==> src/rtl/demux_pkg.sv <==
// Shared types and defaults for the lane-link deserializer.
package demux_pkg;

  typedef enum logic {
    HUNT    = 1'b0,
    COLLECT = 1'b1
  } state_t;

  localparam int N_LANES_DEFAULT = 4;

endpackage

==> src/rtl/demux4_deserializer_slot_counter.sv <==
// Lane slot counter: clear has priority over load-to-1, which has priority over increment.
module slot_counter #(
  parameter int SEL_W = 2
) (
  input  logic             clk,
  input  logic             reset,
  input  logic             clr,
  input  logic             load1,
  input  logic             inc,
  output logic [SEL_W-1:0] count
);

  always_ff @(posedge clk or posedge reset) begin
    if (reset) begin
      count <= '0;
    end else if (clr) begin
      count <= '0;
    end else if (load1) begin
      count <= SEL_W'(1);
    end else if (inc) begin
      count <= count + SEL_W'(1);
    end
  end

endmodule

==> src/rtl/demux4_deserializer.sv <==
// Receive end of the time-multiplexed lane link: reassembles N serial bits into one word.
//   state   | meaning
//   HUNT    | idle, waiting for a sync-marked bit to start a word
//   COLLECT | lane 0 taken, filling lanes 1..N-1; an early sync restarts the word
module demux4_deserializer
  import demux_pkg::*;
#(
  parameter int N     = N_LANES_DEFAULT,
  parameter int SEL_W = $clog2(N)
) (
  input  logic             clk,
  input  logic             reset,
  input  logic             din,
  input  logic             din_valid,
  input  logic             sync,
  output logic [N-1:0]     q,
  output logic             q_valid,
  output logic [SEL_W-1:0] slot,
  output logic             resync_err
);

  localparam logic [SEL_W-1:0] LAST_SLOT = SEL_W'(N - 1);

  state_t         state, state_nxt;
  logic [N-1:0]   stage, stage_nxt;
  logic [N-1:0]   q_nxt;
  logic           q_valid_nxt;
  logic           resync_err_nxt;
  logic           cnt_clr, cnt_load1, cnt_inc;

  slot_counter #(
    .SEL_W (SEL_W)
  ) u_slot_counter (
    .clk   (clk),
    .reset (reset),
    .clr   (cnt_clr),
    .load1 (cnt_load1),
    .inc   (cnt_inc),
    .count (slot)
  );

  always_ff @(posedge clk or posedge reset) begin
    if (reset) begin
      state      <= HUNT;
      stage      <= '0;
      q          <= '0;
      q_valid    <= 1'b0;
      resync_err <= 1'b0;
    end else begin
      state      <= state_nxt;
      stage      <= stage_nxt;
      q          <= q_nxt;
      q_valid    <= q_valid_nxt;
      resync_err <= resync_err_nxt;
    end
  end

  always_comb begin
    state_nxt      = state;
    stage_nxt      = stage;
    q_nxt          = q;
    q_valid_nxt    = 1'b0;
    resync_err_nxt = 1'b0;
    cnt_clr        = 1'b0;
    cnt_load1      = 1'b0;
    cnt_inc        = 1'b0;

    case (state)
      HUNT: begin
        if (din_valid && sync) begin
          stage_nxt    = '0;
          stage_nxt[0] = din;
          cnt_load1    = 1'b1;
          state_nxt    = COLLECT;
        end
      end

      COLLECT: begin
        if (din_valid) begin
          if (sync) begin
            // Early sync: drop the partial word and treat this bit as a fresh lane 0.
            resync_err_nxt = 1'b1;
            stage_nxt      = '0;
            stage_nxt[0]   = din;
            cnt_load1      = 1'b1;
          end else begin
            stage_nxt[slot] = din;
            if (slot == LAST_SLOT) begin
              q_nxt       = stage_nxt;
              q_valid_nxt = 1'b1;
              cnt_clr     = 1'b1;
              state_nxt   = HUNT;
            end else begin
              cnt_inc = 1'b1;
            end
          end
        end
      end

      default: begin
        state_nxt = HUNT;
        cnt_clr   = 1'b1;
      end
    endcase
  end

endmodule
==> config.mk <==
export PLATFORM = ihp-sg13g2
export DESIGN_NAME = demux4_deserializer
export DESIGN_NICKNAME = d
export VERILOG_FILES = /design/src/rtl/demux_pkg.sv /design/src/rtl/demux4_deserializer_slot_counter.sv /design/src/rtl/demux4_deserializer.sv
export SDC_FILE = /design/constraint.sdc
export NUM_CORES = 1
export LEC_CHECK = 0
export BUFFER_PORTS_ARGS = -buffer_cell sg13g2_buf_4
export CAP_MARGIN = 0
export CELL_PAD_IN_SITES_DETAIL_PLACEMENT = 1
export CELL_PAD_IN_SITES_GLOBAL_PLACEMENT = 1
export CORE_AREA = 22 22 85 88
export CTS_CLUSTER_SIZE = 8
export DETAILED_ROUTE_END_ITERATION = 6
export DIE_AREA = 0 0 107 110
export HOLD_SLACK_MARGIN = 0.1
export PLACE_DENSITY = 0.58
export SYNTH_ARGS = -nofsm -noshare
export SYNTH_HDL_FRONTEND = slang
export SYNTH_SLANG_ARGS = --single-unit
==> constraint.sdc <==
create_clock -name clk -period 1.15 [get_ports clk]
set_clock_uncertainty 0.2 [all_clocks]
set_input_delay 0.23 -clock clk [delete_from_list [all_inputs] [get_ports clk]]
set_output_delay 0.23 -clock clk [all_outputs]
set_load 0.01 [all_outputs]
==> impl_metrics.ini <==
[clocking]
cts_buffer_depth = 2
cts_tree = done
cts.sinks = 12
numCtsBuffers = 3
htree_levels = 1
hold_buffers = 2
insertion_delay_ps = 160
clk_pin_slew_worst_paths_ps = 60
cts_root_buffer = buf_2

[min_path]
hold_class = input pin to flop
hold_end = u_slot_counter.count[1]
hp-start = din_valid
hold_depth = 3

[worst_setup_path]
rr_worst_depth = 4
r2r-start = u_slot_counter.count[1]
crit_required_ps = 990
cp_top_family = buffers and inverters
timing.rr.end = stage[0]
crit_fanout = 4
ff2ff_setup_slack_ps = 140
cp_data_arrival_time_ps = 930
worst_path_largest_cell_delay_ps = 350
slowest_stage = dlygate4sd3_1
crit_buf_inv = 2
startpoint_type = input pin
critical_path_class = input pin to flop
end_kind = flop
worstPathCellList = dlygate4sd3_1 -> buf_4 -> nand2_1 -> or3_2 -> o21ai_1

[floorplanning]
tap_cells = 0
core_area_um2 = 4040
placementRows = 17
dieWidth_um = 107
ios = 13
initial_utilization_pct = 25.8
dieArea_um2 = 11800
fp.dieH_um = 110

[sta]
hold_viol = 0
drv_fanout = 0
maxSlewViolCount = 0
maxSlewHeadroom_pct = 93.0
rsz0062_at_grt = no
fmax_ghz = 0.920
finalSetupViolCount = 0
final.setup.tns_ps = 0
fin_crit_sh_pct = 94.5
min_period_ps = 1090
worst_pin_slew_ps = 175

[grt]
grt_max_degree = 8
antenna_found_initial = 0
grt_pass1_wl_mm = 2.86
first_global_vias = 472
grt_overflow_total = 0
grt.total_usage_pct = 2.26

[finish]
nFillCells = 292
regArea_um2 = 588
drive_gt1_share_pct = 27.8
fin_nets = 79
n_antenna_cell = 0
multi_input_area_um2 = 347
syn_to_final_growth_pct = 21.8
post-route-util_pct = 31.4
stdcell_count = 72

[place]
dp_hpwl_mm = 1.38
gp_congestion = 0.482
placed_cells = 67
numPortBuffers = 12

[logic_synthesis]
yosysSeqAreaShare_pct = 56.5
synthTopCellsByArea = dfrbpq_1 (56%), mux2_1 (8.7%), buf_16 (4.4%)
synth.yosys.warnings = 1
synth_top_area_share_pct = 56.5
syn_nets = 56
syn_inst = 51
mappedNetlistArea_um2 = 1040
yosysTopAreaCell = dfrbpq_1
ys_ff_latch = 12
syn_area_per_cell_um2 = 20.4
synth.distinct_cells = 18

[flow_run]
maxCapViolCount = 0

[route]
wl_mm = 1.69
drc = 0
wl_per_cell_um = 23.5
ant_nets = 0
viasPerCell = 5.79
firstDrtPassIters = 2
vias = 417
drt-initial-drc-count = 21

[power]
ir_drop_uv = 1840
cellPowerDensity_nw_per_um2 = 1020
p_leak_nw = 174
finalPower_w = 0.00129

[run_status]
status = finished clean
==> worst max path at each step <==
stage	from	end	cells after the start
2_1_floorplan	sync	q[0]	4
3_3_place_gp	sync	q[1]	4
3_5_place_dp	sync	q[0]	4
4_1_cts	u_slot_counter.count[0]	slot[0]	2
5_1_grt	u_slot_counter.count[1]	slot[1]	2
6_report	din	stage[1]	5
==> power breakdown <==
group          internal [W]  switching, W
logic              0.000211      0.000151
clock network     0.0000520     0.0000744
registers          0.000743     0.0000579
total               0.00101      0.000283
==> metrics by stage <==
stage	instance area, µm²	hold WS, ps	worst slack [ps]
after floorplan	1040	76.4	148
after global placement	1210	97.6	107
after detailed placement	1210	95.4	97.1
after CTS	1270	54.0	43.9
after global routing	1270	63.2	15.1
final	1270	56.5	63.5
==> worst reg2reg max path: stages (launching register included) <==
cell      delay [ps]
dfrbpq_1         210
buf_1            140
nor2b_1           60
a22oi_1          110
mux2_1           180
==> repair_timing <==
| action | in CTS | in global routing |
|---|---|---|
| hold endpoints to repair | 6 | 2 |
| setup buffers | 0 | 0 |
| endpoints found under the setup margin | 0 | 1 |
| resized for setup | 0 | 1 |
==> per-layer routing <==
metal / vias up / wire length, µm / GRT usage (%) / part of all wire (%)
Metal2: 191 / 765 / 4.98 / 45
Metal5: - / 0 / 0 / 0
Metal1: 226 / - / - / -
Metal3: 0 / 925 / 4.14 / 55
Metal4: 0 / 0 / 0 / 0
==> layout by cell type, fill, tap and decap left out <==
cell type and n:
buf_8 1, dlygate4sd3_1 2, and2_1 1, buf_4 12
a21oi_1 3, nand3_1 2, a22oi_1 3, buf_2 4
nor2b_1 3, dfrbpq_1 12, inv_1 7, o21ai_1 5
nand2b_2 1, nand2_1 1, nand3b_1 2, mux2_1 5
nand4_1 1, and3_1 1, or3_2 1, buf_1 4
nor2_2 1
==> Yosys cell counts <==
library cell / instances
and3_1: 1
a21oi_1: 3
o21ai_1: 5
buf_8: 1
nor2b_1: 3
or3_2: 1
and2_1: 1
dfrbpq_1: 12
mux2_1: 5
nand2_1: 1
nor2_2: 1
nand3b_1: 2
nand2b_2: 1
nand4_1: 1
a22oi_1: 3
nand3_1: 2
buf_16: 1
inv_1: 7
==> final cells by class <==
cell class,count,area share [%]
clock buffers,3,2.15
inverters,7,3.00
repair buffers,20,21.2
flip-flops and latches,12,46.4
multi-input cells,30,27.3
==> registers in the layout, indices dropped and copies added (netlist names) <==
| register | count |
|---|---|
| q | 4 |
| q_valid | 1 |
| resync_err | 1 |
| stage | 3 |
| state | 1 |
| u_slot_counter.count | 2 |
==> logic make-up (layout without fill, tap and decap cells) <==
kind of cell / count (synthesis) / count (layout) / synth area share (%)
AOI/OAI and AO/OA: 11 / 11 / 10.1
and+or+nand+nor: 14 / 14 / 14.5
muxes: 5 / 5 / 8.71
DFF: 12 / 12 / 56.5
buffers and inverters: 9 / 30 / 10.3
Note: power is estimated with default switching activity, not from simulation.
